==> src/rtl/seq_alu_if.sv <==
// Issue/result handshake bundle between the register-read stage, seq_alu and write-back.
interface seq_alu_if #(
   parameter int WIDTH = 18
);
   logic             in_valid;
   logic             in_ready;
   logic [WIDTH-1:0] a;
   logic [WIDTH-1:0] b;
   logic [2:0]       op;
   logic             out_valid;
   logic             out_ready;
   logic [WIDTH-1:0] result;
   logic [3:0]       flags;

   modport master (
      output in_valid, a, b, op, out_ready,
      input  in_ready, out_valid, result, flags
   );

   modport slave (
      input  in_valid, a, b, op, out_ready,
      output in_ready, out_valid, result, flags
   );
endinterface

==> src/rtl/seq_alu.sv <==
// Handshaked ALU with registered result/flags and an iterative shift-add multiplier.
// Define SEQ_ALU_FLAGS_EN to build the {N,Z,C,V} flag logic; otherwise flags reads 0.
module seq_alu #(
   parameter int WIDTH = 18,
   parameter int SHW   = 5
) (
   input  logic     clk,
   input  logic     reset,
   seq_alu_if.slave bus
);
   localparam int CW = $clog2(WIDTH + 1);

   localparam logic [2:0] OP_ADD = 3'b000;
   localparam logic [2:0] OP_AND = 3'b001;
   localparam logic [2:0] OP_OR  = 3'b010;
   localparam logic [2:0] OP_XOR = 3'b011;
   localparam logic [2:0] OP_SUB = 3'b100;
   localparam logic [2:0] OP_SHL = 3'b101;
   localparam logic [2:0] OP_SHR = 3'b110;
   localparam logic [2:0] OP_MUL = 3'b111;

   typedef enum logic [1:0] {IDLE, BUSY, DONE} state_t;

   state_t           state, state_nxt;
   logic             accept;
   logic             is_mul;
   logic             last_step;
   logic [WIDTH-1:0] alu_out;

   logic [WIDTH-1:0] result_p1;
   logic [WIDTH-1:0] acc;
   logic [WIDTH-1:0] mcand;
   logic [WIDTH-1:0] mplier;
   logic [CW-1:0]    count;

   logic [WIDTH:0]   step_sum;
   logic [WIDTH-1:0] acc_step;
   logic [WIDTH-1:0] mplier_step;

   function automatic logic [WIDTH-1:0] alu_res(input logic [2:0]       f_op,
                                                input logic [WIDTH-1:0] x,
                                                input logic [WIDTH-1:0] y);
      logic [SHW-1:0] s;
      s = y[SHW-1:0];
      case (f_op)
         OP_ADD:  return x + y;
         OP_AND:  return x & y;
         OP_OR:   return x | y;
         OP_XOR:  return x ^ y;
         OP_SUB:  return x + ~y + WIDTH'(1);
         OP_SHL:  return (32'(s) >= WIDTH) ? '0 : (x << s);
         OP_SHR:  return (32'(s) >= WIDTH) ? '0 : (x >> s);
         default: return '0;
      endcase
   endfunction

   assign is_mul    = (bus.op == OP_MUL);
   assign last_step = (count == CW'(1));
   assign alu_out   = alu_res(bus.op, bus.a, bus.b);

   // Right-shifting product: acc holds the high half, mplier drains into the low half.
   assign step_sum    = {1'b0, acc} + {1'b0, (mplier[0] ? mcand : '0)};
   assign acc_step    = step_sum[WIDTH:1];
   assign mplier_step = {step_sum[0], mplier[WIDTH-1:1]};

   always_comb begin
      state_nxt     = state;
      bus.in_ready  = 1'b0;
      bus.out_valid = 1'b0;
      case (state)
         IDLE: begin
            bus.in_ready = 1'b1;
            if (bus.in_valid) state_nxt = is_mul ? BUSY : DONE;
         end
         BUSY: begin
            if (last_step) state_nxt = DONE;
         end
         DONE: begin
            bus.out_valid = 1'b1;
            bus.in_ready  = bus.out_ready;
            if (bus.out_ready) state_nxt = bus.in_valid ? (is_mul ? BUSY : DONE) : IDLE;
         end
         default: state_nxt = IDLE;
      endcase
   end

   assign accept = bus.in_valid && bus.in_ready;

   // Stage p1: result register, written on a non-MUL accept or on the final multiply step.
   always_ff @(posedge clk) begin
      if (reset) begin
         state     <= IDLE;
         result_p1 <= '0;
         acc       <= '0;
         mcand     <= '0;
         mplier    <= '0;
         count     <= '0;
      end else begin
         state <= state_nxt;
         if (accept) begin
            if (is_mul) begin
               acc    <= '0;
               mcand  <= bus.a;
               mplier <= bus.b;
               count  <= CW'(WIDTH);
            end else begin
               result_p1 <= alu_out;
            end
         end else if (state == BUSY) begin
            acc    <= acc_step;
            mplier <= mplier_step;
            count  <= count - CW'(1);
            if (last_step) result_p1 <= mplier_step;
         end
      end
   end

   assign bus.result = result_p1;

`ifdef SEQ_ALU_FLAGS_EN
   logic [3:0] flags_p1;

   function automatic logic ovf(input logic signed [WIDTH-1:0] x,
                                input logic signed [WIDTH-1:0] y,
                                input logic signed [WIDTH-1:0] r);
      return ((x < 0) == (y < 0)) && ((r < 0) != (x < 0));
   endfunction

   // Returns {C, V}; shifts report the last bit pushed out of the word.
   function automatic logic [1:0] alu_cv(input logic [2:0]       f_op,
                                         input logic [WIDTH-1:0] x,
                                         input logic [WIDTH-1:0] y);
      logic [WIDTH:0]   sum;
      logic [WIDTH-1:0] yi;
      logic [SHW-1:0]   s;
      logic             c;
      logic             v;
      s   = y[SHW-1:0];
      yi  = (f_op == OP_SUB) ? ~y : y;
      sum = {1'b0, x} + {1'b0, yi} + {{WIDTH{1'b0}}, (f_op == OP_SUB)};
      c   = 1'b0;
      v   = 1'b0;
      case (f_op)
         OP_ADD, OP_SUB: begin
            c = sum[WIDTH];
            v = ovf(x, yi, sum[WIDTH-1:0]);
         end
         OP_SHL: if (32'(s) < WIDTH && s != '0)
            c = ((x >> (WIDTH - 32'(s))) & WIDTH'(1)) != '0;
         OP_SHR: if (32'(s) < WIDTH && s != '0)
            c = ((x >> (32'(s) - 32'd1)) & WIDTH'(1)) != '0;
         default: ;
      endcase
      return {c, v};
   endfunction

   function automatic logic [3:0] mk_flags(input logic [WIDTH-1:0] r, input logic [1:0] cv);
      return {r[WIDTH-1], (r == '0), cv};
   endfunction

   // Stage p1: flags travel with result_p1.
   always_ff @(posedge clk) begin
      if (reset) begin
         flags_p1 <= '0;
      end else if (accept && !is_mul) begin
         flags_p1 <= mk_flags(alu_out, alu_cv(bus.op, bus.a, bus.b));
      end else if (state == BUSY && last_step) begin
         flags_p1 <= mk_flags(mplier_step, {(|acc_step), 1'b0});
      end
   end

   assign bus.flags = flags_p1;
`else
   assign bus.flags = 4'b0000;
`endif
endmodule

==> src/flat_wrapper.sv <==
// flat-port wrapper written by rule: the top's interface ports become plain ports
module seq_alu_flat 
#(
   parameter int WIDTH = 18,
   parameter int SHW   = 5
)
  (clk, reset, bus_in_valid, bus_a, bus_b, bus_op, bus_out_ready, bus_in_ready, bus_out_valid, bus_result, bus_flags);
  seq_alu_if #(.WIDTH(WIDTH)) bus_i ();
  input  logic clk;
  input  logic reset;
  input wire logic [$bits(bus_i.in_valid)-1:0] bus_in_valid;
  input wire logic [$bits(bus_i.a)-1:0] bus_a;
  input wire logic [$bits(bus_i.b)-1:0] bus_b;
  input wire logic [$bits(bus_i.op)-1:0] bus_op;
  input wire logic [$bits(bus_i.out_ready)-1:0] bus_out_ready;
  output wire logic [$bits(bus_i.in_ready)-1:0] bus_in_ready;
  output wire logic [$bits(bus_i.out_valid)-1:0] bus_out_valid;
  output wire logic [$bits(bus_i.result)-1:0] bus_result;
  output wire logic [$bits(bus_i.flags)-1:0] bus_flags;
  assign bus_i.in_valid = bus_in_valid;
  assign bus_i.a = bus_a;
  assign bus_i.b = bus_b;
  assign bus_i.op = bus_op;
  assign bus_i.out_ready = bus_out_ready;
  assign bus_in_ready = bus_i.in_ready;
  assign bus_out_valid = bus_i.out_valid;
  assign bus_result = bus_i.result;
  assign bus_flags = bus_i.flags;
  seq_alu #(.WIDTH(WIDTH), .SHW(SHW)) u_core (.clk(clk), .reset(reset), .bus(bus_i));
endmodule
==> config.mk <==
export PLATFORM = asap7
export DESIGN_NAME = seq_alu_flat
export DESIGN_NICKNAME = d
export VERILOG_FILES = /design/src/rtl/seq_alu_if.sv /design/src/rtl/seq_alu.sv /design/src/flat_wrapper.sv
export SDC_FILE = /design/constraint.sdc
export NUM_CORES = 1
export LEC_CHECK = 0
export ABC_AREA = 0
export BUFFER_PORTS_ARGS = -buffer_cell BUFx2_ASAP7_75t_R
export CAP_MARGIN = 15
export CORE_ASPECT_RATIO = 1.5
export CORE_UTILIZATION = 52
export CORNER = TC
export DETAILED_ROUTE_END_ITERATION = 10
export PLACE_DENSITY = 0.72
export SLEW_MARGIN = 20
export SYNTH_ARGS = -nofsm -noshare
export SYNTH_HDL_FRONTEND = slang
export SYNTH_SLANG_ARGS = --single-unit
==> constraint.sdc <==
# times in ps, capacitances in fF
create_clock -name clk -period 1700 [get_ports clk]
set_input_delay 85 -clock clk [delete_from_list [all_inputs] [get_ports clk]]
set_output_delay 85 -clock clk [all_outputs]
set_load 1 [all_outputs]
Yosys cells after proc, flatten, opt, wreduce, memory -nomap -nowiden:

Cells that the tools add are included.

* output and inout bits: 24
* input port bits: 43
* flip-flop bits (word level): 79
* word-level logic and storage cells: 67

* muxes and demuxes: 25
* shifts and indexed selects: 2
* bitwise gates (word level): 4
* add/sub/neg operators: 5
* reduce and logical (&&, ||, !) cells: 9
* eq/ne operators: 15
* $lt $le $gt $ge: 1

Operator list (count)
* $mux 18: 13
* $pmux 18 s7: 1
* $add 18x18->18: 2
* $add 18x18->19: 1
* $add 18x1->18 const B: 1
* $and 18x18->18: 1
* $not 18->18: 1
* $or 18x18->18: 1
* $shl 18x5->18: 1
* $shr 18x5->18: 1
* $xor 18x18->18: 1
* $mux 5: 3
* $eq 3x3->1 const B: 4
* $mux 2: 5
* $ne 2x2->1 const B: 4
* $eq 3x2->1 const B: 2
* $pmux 2 s3: 1
* $reduce_and 3->1: 2
* $eq 5x1->1 const B: 1
* $ge 5x5->1 const B: 1
* $sub 5x1->5 const B: 1
* $reduce_and 2->1: 2
* $reduce_bool 2->1: 2
* $eq 3x1->1 const B: 1
* other kinds (8): 8

Longest topological paths before layout:

Gate-level depths: netlist of run 1.

* word-level depth: 6
* gate-level depth with buffers: 18
* gate-level depth less buffers: 14

Worst setup path before layout of run 1:

OpenSTA, ideal clock, no wires.

* kind: register -> register
* start point: register u_core.mplier[0]
* end point: register u_core.acc[16]
* cell stages (with the launch flop): 19
* path slack: 1087.4 ps
* buffers on the path: 4
* clock period less this slack: 612.6 ps
* library setup time: 21.2 ps
* data required time: 1678.8 ps
* arrival time: 591.4 ps
* path through: DFFHQNx1 > BUFx3 > BUFx2 > BUFx2 > BUFx2 > NOR3x1 > FAx1 > INVx1 > FAx1 > OR2x2 > MAJx2 > OA22x2 > AO221x1 > AO31x2 > AO31x2 > OR3x1 > OA211x2 > XNOR2x2 > OAI22x1

* word-level cells in the longest chain between the ends: 4

RTL lines
* start, declared: RTL line seq_alu.sv:33 `logic [WIDTH-1:0] mplier;`
* start signal, assigned: RTL line seq_alu.sv:104 `mplier <= bus.b;`
* start signal, assigned: RTL line seq_alu.sv:111 `mplier <= mplier_step;`
* $mux 18: RTL line seq_alu.sv:62 `assign step_sum = {1'b0, acc} + {1'b0, (mplier[0] ? mcand : '0)};`
* $add 18x18->19: RTL line seq_alu.sv:62
* $mux 18: RTL line seq_alu.sv:109 `end else if (state == BUSY) begin`
* $mux 18: RTL line seq_alu.sv:100 `if (accept) begin`
* end signal, assigned: RTL line seq_alu.sv:110 `acc <= acc_step;`
* end, declared: RTL line seq_alu.sv:31 `logic [WIDTH-1:0] acc;`

No other way between the ends. The select of a mux whose other input is x is not followed.
A chain may end at the register's enable or synchronous reset.

Worst setup path in the final report of run 1:

* start point: input port bus_b[2]
* end point: register u_core.result_p1[16], in the netlist u_core.bus.result[16]

* word-level cells in the longest chain between the ends: 6
* elaborated cells between the ends (all ways): 12
* those cells by class: add/sub (3); order compare (1); shift (2); mux (5); bitwise (1)

RTL lines
* start, declared: RTL line flat_wrapper.sv:13 `input wire logic [$bits(bus_i.b)-1:0] bus_b;`
* $not 18->18: RTL line seq_alu.sv:50 `OP_SUB: return x + ~y + WIDTH'(1);`
* $add 18x18->18: RTL line seq_alu.sv:50
* $add 18x1->18: RTL line seq_alu.sv:50
* $pmux 18 s7 (*): RTL line seq_alu.sv:45 `case (f_op)`
* $mux 18 (*): RTL line seq_alu.sv:101 `if (is_mul) begin`
* $mux 18 (*): RTL line seq_alu.sv:100
* end signal, assigned: RTL line seq_alu.sv:107 `result_p1 <= alu_out;`
* end signal, assigned: RTL line seq_alu.sv:113 `if (last_step) result_p1 <= mplier_step;`
* end, declared: RTL line seq_alu.sv:30 `logic [WIDTH-1:0] result_p1;`

Mark *: on every way between the ends. The rest lies on a longest branch, timed or not. The select of a mux whose other input is x is not followed.

==> results.md, run 1 <==
- Area growth, synth to finish: 2.20%
- Rel. slew slack: 25.2%
- WP data required: 1752 ps
- Setup TNS: 0 ps
- Critical Path AT: 580 ps
- Main flop type after synthesis: DFFHQNx1
- GRT Residual Overflow: 0
- Most frequent cells in the layout: AO21x1, INVx1, OA211x2
- Worst reg2reg setup slack: 1188 ps
- Sequential share of the synthesized area: 17.0%
- GP Congestion: 0.655
- Final setup violation count: 0
- Placed insts: 1299
- Clock Pin Slew Worst Setup and Hold Paths: 26 ps
- Final slew viol count: 0
- Fin nets: 1214
- Synth Warn #: 1
- Port Buf Inserts: 62
- Resized cells post-CTS: 0
- Status: finished clean
- Yosys cell types: 49
- Routed WL: 3460 um
- FMAX: 1890 MHz
- Share of cells above drive strength 1: 42.5%
- Clk Tree Root Cell: BUFx4
- Critical Path Start Type: input port
- Chip width: 15.2 um
- Core Box Area: 255 um^2
- Vias per cell: 8.57
- Largest area contributor in the netlist: DFFHQNx1
- Synthesized cell area: 136 um^2
- Slew at the pin closest to its max-slew limit: 239 ps
- TritonCTS clock tree: built
- Number of diodes: 0
- CTS sink count: 79
- Fillers: 1502
- # IOs: 67
- Non-filler instance count after layout: 1316
- Power Density: 1230 nW/um^2
- Vias in the first global route: 9966
- Ys async rst share: 0%
- Tot GR Track Use: 12.3%
- Synth Register Bits: 79
- Via count: 11279
- DRT antenna net count: 0
- Synth top area share: 17.0%
- Setup Skew: 5.54 ps
- Max Cap Viol: 0
- Num CTS Buffers: 9
- Leakage: 122 nW
- Tmin final: 528 ps
- Starting DRT DRC Count: 302
- Worst VDD drop: 0.000407 V
- # DRC: 0
- Die height: 21.8 um
- Largest net degree at the start of global routing: 57
- Post-DP HPWL: 2670 um
- Post-Synthesis Cells: 1194
- Critical path fanouts, max: 43
- Worst Setup Path Type: input port to register
- Clock latency on the worst-skew pair: 67 ps
- Initial core utilization: 53.2%
- Final hold violation count: 0
- Hold Path Class: input port to register
- WL/cell: 2.63 um
- H-tree levels: 3
- Fin crit share: 31.1%
- Setup Fix Bufs, Post-CTS: 0
- Synth Area per Inst: 0.114 um^2
- CP Capture Type: register
- Die ar.: 331 um^2
- Row Count: 72
- Unrepaired setup endpoints after global routing: no
- Hold_buf cts: 0
- Drt pass-1 iters: 4
- Commonest non-fill, non-tap cell in the layout: AO21x1
- Global-route wire length before repair: 5190 um
- Largest cells by area after synthesis: DFFHQNx1, AO21x1, OA211x2
- Clk buf depth: 2
==> worst paths after layout <==
check / start / endpoint / cells after the start
max: bus_b[2] / u_core.bus.result[16] / 12
min: bus_out_ready / u_core.state[1] / 3
max reg2reg: u_core.mplier[0] / u_core.acc[16] / 13
min reg2reg: u_core.acc[17] / u_core.acc[17] / 1
==> final cells by class <==
type                    count  area [um^2]  area share (%)
tie cells                   4        0.175           0.126
flip-flops and latches     79         23.0            16.6
clock buffers              13         2.03            1.46
inverters                  89         3.91            2.82
clock inverters             3        0.510           0.368
repair buffers             69         5.19            3.75
well taps                 144         4.20            3.03
multi-input cells         915         99.6            71.8
==> cell usage after synthesis (all sizes together), types with 33 or more instances <==
cell / number
AO21: 131
INV: 89
OA211: 84
AND2: 71
NAND2: 76
DFFHQN: 79
OA21: 79
XNOR2: 35
OR3: 52
AND3: 33
OR2: 40
BUF: 110
NOR2: 66
==> registers in the layout, indices dropped and copies added, names as in the netlist <==
signal and cells:
u_core.state 2, u_core.mplier 18, u_core.count 5, u_core.acc 18
u_core.bus.result 18, u_core.mcand 18
==> layer usage <==
metal	wire (um)	GRT usage [%]
M2	1080	24.5
M3	1900	28.3
M4	303	1.56
M5	173	4.66
M6	1	0
M7	0	0
==> cells by family (layout without fill, tap and decap cells) <==
group,after synthesis,in the layout,synth area share (%)
compound gates,455,455,38.5
flops,79,79,17.0
other cells,1,4,0.0323
fa+ha+maj,36,36,3.71
buf+inv,199,174,9.57
xor+xnor,63,63,7.46
simple gates,361,361,23.8
==> power by group <==
| group | leakage, nW | internal, mW | switching (mW) |
|---|---|---|---|
| clock | 3.15 | 0.0244 | 0.0218 |
| sequential | 17.4 | 0.0574 | 0.00150 |
| combinational | 101 | 0.0296 | 0.0352 |
| total | 122 | 0.111 | 0.0585 |
==> critical path, stage by stage <==
cell	delay (ps)
BUFx2	14
BUFx3	53
INVx1	114
MAJx2	63
AO221x1	34
AO222x2	47
AO31x2	23
AO21x1	25
AO21x1	24
XOR2x2	34
AO221x1	24
AO32x1	25
==> through the flow <==
step / utilization (%) / hold slack [ps] / setup WS (ps) / power [mW] / instance area, um^2
after floorplan: - / 56.6 / 1087 / 0.118 / 136
after global routing: 54.3 / 40.6 / 1165 / 0.174 / 139
after detailed placement: 53.3 / 58.8 / 1114 / 0.125 / 136
after CTS: 54.3 / 42.5 / 1188 / 0.169 / 138
final: 54.3 / 44.5 / 1172 / 0.170 / 139
after global placement: 53.3 / 57.8 / 1121 / 0.125 / 136
No activity file was read; power rests on OpenSTA's default activity.
==> run 2, diff against run 1 <==
==> constraint.sdc (replaced) <==
# times in ps, capacitances in fF
create_clock -name clk -period 512 [get_ports clk]
set_input_delay 25.6 -clock clk [delete_from_list [all_inputs] [get_ports clk]]
set_output_delay 25.6 -clock clk [all_outputs]
set_load 1 [all_outputs]
==> results.md, run 2 (same netlist as run 1, synthesis figures left out) <==
- Fin nets: 1232 (+1.5%)
- Int Power: 0.342 mW (+210%)
- Drt pass-1 iters: 4 (unchanged)
- Fillers: 1453 (-3.3%)
- WL/cell: 2.59 um (-1.6%)
- CTS sink count: 79 (unchanged)
- Reg2reg path depth: 14 (+1)
- Routed WL: 3450 um (-0.26%)
- Placed insts: 1317 (+1.4%)
- TritonCTS clock tree: built
- Post-DP HPWL: 2740 um (+2.8%)
- Largest net degree at the start of global routing: 48 (-16%)
- Share of total power in sequential cells: 36.8% (+2.2 points)
- H-tree levels: 3 (unchanged)
- Row Count: 72 (unchanged)
- DRT antenna net count: 0 (unchanged)
- # DRC: 0 (unchanged)
- Tot GR Track Use: 12.4% (+0.066 points)
- Seq. cell area: 23.1 um^2 (about the same)
- Comb pwr share: 40.9% (+2.7 points)
- # IOs: 67 (unchanged)
- Num CTS Buffers: 9 (unchanged)
- Hold Path Class: input port to register
- Fin area: 140 um^2 (+0.75%)
- Vias per cell: 8.41 (-1.8%)
- Status: finished clean
- Most frequent cells in the layout: AO21x1, INVx1, OA211x2
- Clock latency on the worst-skew pair: 66 ps (-2 ps)
- Pre-CTS WS: 15.2 ps (-1099 ps)
- Post-DP Area: 138 um^2 (+1.4%)
- Worst reg2reg setup slack: 25 ps (-1164 ps)
- Non-filler instance count after layout: 1334 (+1.4%)
- Worst Setup Path Type: register to register
- WP data required: 562 ps (-1191 ps)
- Worst min-delay path endpoint: u_core.state[1]
- Clk Tree Root Cell: BUFx4
- Hold path depth: 4 (+1)
- Clock share of power: 22.4% (-4.8 points)
- Port Buf Inserts: 62 (unchanged)
- Critical Path Start Type: register
- Critical path fanouts, max: 6 (-86%)
- Critical Path AT: 537 ps (-43 ps)
- Commonest non-fill, non-tap cell in the layout: AO21x1
- Core Box Area: 255 um^2 (unchanged)
- Max Cap Viol: 0 (unchanged)
- Setup TNS: 0 ps (unchanged)
- Leakage: 123 nW (+0.97%)
- Power Density: 3810 nW/um^2 (+210%)
- Global-route wire length before repair: 5240 um (+0.94%)
- Final slew viol count: 0 (unchanged)
- Final hold violation count: 0 (unchanged)
- Share of cells above drive strength 1: 43.6% (+1.1 points)
- Final setup violation count: 0 (unchanged)
- Slew at the pin closest to its max-slew limit: 228 ps (-11.4 ps)
- PnR worst setup slack: 24.6 ps (-1147 ps)
- Setup Fix Bufs, Post-CTS: 0 (unchanged)
- Die height: 21.8 um (unchanged)
- FMAX: 2050 MHz
- Number of diodes: 0 (unchanged)
- Unrepaired setup endpoints after global routing: no
- Initial core utilization: 53.2% (unchanged)
- Fin crit share: 95.2%
- Tmin final: 487 ps
- Setup Skew: 4.81 ps (-0.729 ps)
- Clock Pin Slew Worst Setup and Hold Paths: 25 ps (about the same)
- Switch Pwr: 0.190 mW (+230%)
- RR Startpoint: u_core.mplier[0]
- Rel. slew slack: 28.7% (+3.6 points)
- Chip width: 15.2 um (unchanged)
- Clk buf depth: 2 (unchanged)
- GRT Residual Overflow: 0 (unchanged)
- Switching share of power: 35.7% (+1.3 points)
- Worst VDD drop: 0.00162 V (+300%)
- CP Capture Type: register
- Die ar.: 331 um^2 (unchanged)
- Via count: 11224 (-0.49%)
- Area growth, synth to finish: 2.97%
- GP Congestion: 0.633 (-3.3%)
- Vias in the first global route: 10252 (+2.9%)
- Area occupied by multi-input gates: 99.7 um^2 (+0.19%)
- R2R Path End: u_core.acc[16]
- Worst hold start: bus_out_ready
- Starting DRT DRC Count: 359 (+19%)
## run 2: timing repair
action                     4_1_cts  5_1_grt
resized for setup                0        1
hold buffers                     1        0
setup endpoints to repair        0        1
hold endpoints to repair         1        0
## run 2: through the flow
| stage | total power, mW | util [%] | hold slack (ps) |
|---|---|---|---|
| after floorplan | 0.391 | - | 38.4 |
| after global placement | 0.417 | 54.0 | 57.0 |
| after detailed placement | 0.418 | 54.0 | 57.2 |
| after CTS | 0.530 | 54.7 | 0.851 |
| after global routing | 0.545 | 54.7 | 0.907 |
| final | 0.532 | 54.7 | 2.61 |
## run 2: worst max-delay path by stage
| stage | from | end |
|---|---|---|
| final | u_core.mplier[0] | u_core.acc[16] |
| after floorplan | u_core.mplier[0] | u_core.acc[16] |
| after global routing | u_core.mplier[0] | u_core.acc[16] |
| after CTS | u_core.mplier[0] | u_core.acc[16] |
| after detailed placement | u_core.mplier[0] | u_core.acc[16] |
| after global placement | u_core.mplier[0] | u_core.acc[16] |
## run 2: critical path: stages (launching register included)
cell      delay (ps)
DFFHQNx2          80
NOR3x2            22
FAx1              40
INVx1             22
FAx1              42
OR2x2             35
MAJx2             23
OA22x2            27
AO221x1           33
AO31x2            28
AO31x2            26
OR3x1             17
OA211x2           27
XNOR2x2           36
OAI22x1           14
## run 2: layer usage
metal  global-route usage [%]  wire length (um)  up-vias
M7                          0                 0        -
M6                          0                 0        0
M5                       4.50               170        0
M4                       1.55               296      105
M3                       28.9              1920      696
M2                       24.3              1070     6196
M1                          -                 -     4227
## run 2: power by group through the flow
stage	clock [mW]	sequential, mW	combinational [mW]
floorplan	0	0.202	0.188
global placement	0	0.203	0.213
detailed placement	0	0.203	0.215
CTS	0.119	0.196	0.215
global route	0.124	0.196	0.225
finish	0.119	0.196	0.217
## run 2: cell type report
type | count | area share [%]
Multi-Input combinational cell | 915 | 71.4
Sequential cell | 79 | 16.5
Timing Repair Buffer | 87 | 4.92
Tap cell | 144 | 3.01
Inverter | 89 | 2.80
Clock buffer | 13 | 0.992
Clock inverter | 3 | 0.219
Tie cell | 4 | 0.125
==> run 3, diff against run 2 <==
--- a/config.mk
+++ b/config.mk
@@ -5,14 +5,14 @@
 export SDC_FILE = /design/constraint.sdc
 export NUM_CORES = 1
 export LEC_CHECK = 0
-export ABC_AREA = 0
+export ABC_AREA = 1
 export BUFFER_PORTS_ARGS = -buffer_cell BUFx2_ASAP7_75t_R
 export CAP_MARGIN = 15
 export CORE_ASPECT_RATIO = 1.5
 export CORE_UTILIZATION = 52
 export CORNER = TC
 export DETAILED_ROUTE_END_ITERATION = 10
-export PLACE_DENSITY = 0.72
+export PLACE_DENSITY = 0.75
 export SLEW_MARGIN = 20
 export SYNTH_ARGS = -nofsm -noshare
 export SYNTH_HDL_FRONTEND = slang
==> constraint.sdc (replaced) <==
# times in ps, capacitances in fF
create_clock -name clk -period 420 [get_ports clk]
set_input_delay 21 -clock clk [delete_from_list [all_inputs] [get_ports clk]]
set_output_delay 21 -clock clk [all_outputs]
set_load 1 [all_outputs]
==> results.md, run 3 <==
- Status: finished clean
- WP data required: 475 ps (-86 ps)
- Fin crit share: 95.9% (+0.72 points)
- Synth Warn #: 1 (unchanged)
- Vias per cell: 7.54 (-10%)
- M3 usage: 30.4% (+1.5 points)
- DRT antenna net count: 0 (unchanged)
- Setup TNS: 0 ps (unchanged)
- Port Buf Inserts: 62 (unchanged)
- Leakage: 133 nW (+8.1%)
- Area growth, synth to finish: 5.02%
- Chip width: 15.7 um (+3.4%)
- Largest area contributor in the netlist: DFFHQNx1
- Num CTS Buffers: 9 (unchanged)
- Tmin final: 403 ps (-84.6 ps)
- GR Layer Usage M2: 23.6% (-0.69 points)
- H-tree levels: 3 (unchanged)
- Starting DRT DRC Count: 251 (-30%)
- Resized cells post-CTS: 0 (unchanged)
- Number of diodes: 0 (unchanged)
- Rel. slew slack: 53.0% (+24 points)
- Hold path depth: 3 (-1)
- Routed WL: 3670 um (+6.4%)
- Pre-CTS WS: 17.2 ps (+1.96 ps)
- Synth Area per Inst: 0.104 um^2 (-8.5%)
- Row Count: 75 (+4.2%)
- Critical path fanouts, max: 4 (-2)
- GRT busiest layer: M3
- Core Box Area: 277 um^2 (+8.5%)
- Worst VDD drop: 0.00297 V (+83%)
- Clk Tree Root Cell: BUFx4
- Share of cells above drive strength 1: 26.2% (-17 points)
- Tot GR Track Use: 12.6% (+0.26 points)
- PnR worst setup slack: 17.1 ps (-7.44 ps)
- Max Cap Viol: 0 (unchanged)
- Commonest non-fill, non-tap cell in the layout: INVx1
- Fillers: 1607 (+11%)
- Synthesized cell area: 146 um^2 (+8.0%)
- Fin area: 154 um^2 (+10%)
- Clock latency on the worst-skew pair: 67 ps (+2 ps)
- Reg2reg path depth: 13 (-1)
- Synth Register Bits: 79 (unchanged)
- Commonest cells in the netlist: INVx1, NOR2x1, NAND2x1
- Final setup violation count: 0 (unchanged)
- Hold Path Class: input port to register
- Final slew viol count: 0 (unchanged)
- Placed insts: 1571 (+19%)
- Initial core utilization: 52.9% (-0.22 points)
- Slew at the pin closest to its max-slew limit: 150 ps (-77.8 ps)
- Post-DP Area: 151 um^2 (+9.9%)
- TritonCTS clock tree: built
- # DRC: 0 (unchanged)
- Largest net degree at the start of global routing: 51 (+6.3%)
- Fin nets: 1480 (+20%)
- CP Capture Type: register
- Die ar.: 354 um^2 (+7.1%)
- GP Congestion: 0.641 (+1.3%)
- Power Density: 4670 nW/um^2 (+22%)
- Synth top area share: 15.7% (-1.3 points)
- M4 Resource Use GR: 1.85% (+0.30 points)
- Most frequent cells in the layout: INVx1, NOR2x1, NAND2x1
- Via count: 11972 (+6.7%)
- Vias in the first global route: 10971 (+7.0%)
- GRT Residual Overflow: 0 (unchanged)
- WL/cell: 2.32 um (-11%)
- Main flop type after synthesis: DFFHQNx1
- FMAX: 2480 MHz (+21%)
- Setup Fix Bufs, Post-CTS: 0 (unchanged)
- Most common cell in the netlist: INVx1
- Clock Pin Slew Worst Setup and Hold Paths: 27 ps (+2 ps)
- Critical Path AT: 458 ps (-79 ps)
- Clk buf depth: 2 (unchanged)
- Global-route wire length before repair: 5650 um (+7.8%)
- Ys async rst share: 0% (unchanged)
- Post-DP HPWL: 2990 um (+9.0%)
- Drt pass-1 iters: 4 (unchanged)
- Final hold violation count: 0 (unchanged)
- Die height: 22.6 um (+3.6%)
- Worst hold slack: 5.05 ps (+2.44 ps)
- Final core utilization: 55.6% (+0.86 points)
- Non-filler instance count after layout: 1587 (+19%)
- Largest cells by area after synthesis: DFFHQNx1, OAI21x1, NOR2x1
- CTS sink count: 79 (unchanged)
- Total design power: 0.718 mW (+35%)
- Critical Path Start Type: register
- Worst Setup Path Type: register to register
- Sequential share of the synthesized area: 15.7% (-1.3 points)
- Setup Skew: 5.75 ps (+0.943 ps)
- # IOs: 67 (unchanged)
- Post-Synthesis Cells: 1409 (+18%)
- Unrepaired setup endpoints after global routing: no
- Yosys cell types: 43 (-12%)
[run 3: report_power, final]
group | internal (mW) | switching (mW)
Sequential | 0.233 | 0.00576
Combinational | 0.109 | 0.183
Clock | 0.102 | 0.0831
Total | 0.445 | 0.272
[run 3: metal layers]
metal  vias up  wire length (um)
M1        4662                 -
M2        6541              1110
M3         657              2110
M4         112               261
M5           0               191
M6           0                 0
M7           -                 0
[run 3: cell families after synthesis]
group	after synthesis	synth area share (%)
and+or+nand+nor	505	31.5
DFF	79	15.7
buffers and inverters	264	9.89
other	1	0.0299
xor gates and xnor gates	30	3.31
adders and majority gates	7	0.826
AOI/OAI and AO/OA	523	38.8
[run 3: area by class of cell]
type / instances / area, um^2 / area share, %
multi-input combinational: 1065 / 109 / 70.8
sequential: 79 / 23.0 / 15.0
inverter: 189 / 8.46 / 5.50
timing repair buffer: 85 / 6.58 / 4.28
tap: 150 / 4.37 / 2.84
clock buffer: 13 / 2.11 / 1.37
clock inverter: 2 / 0.175 / 0.114
tie: 4 / 0.175 / 0.114
[run 3: critical path, cell delays in order, from the launching register on]
cell	delay (ps)
DFFHQNx1	69
INVx2	15
AND3x1	38
FAx1	25
INVx1	25
FAx1	36
INVx1	30
NAND3x1	17
OAI21x1	22
AOI21x1	20
OAI21x1	23
XNOR2x2	39
NOR2x1	9
OA21x2	22
[run 3: final timing paths]
check / startpoint / endpoint / slack, ps
worst min register to register: u_core.bus.result[5] / u_core.bus.result[5] / 65
worst max-delay path: u_core.mplier[0] / u_core.acc[8] / 17
worst max register to register: u_core.mplier[0] / u_core.acc[8] / 17
worst min-delay path: bus_b[12] / u_core.mplier[12] / 5
[run 3: timing repair]
action | 4_1_cts | 5_1_grt
hold endpoints to repair | 1 | 0
endpoints found under the setup margin | 0 | 0
hold buffers | 1 | 0
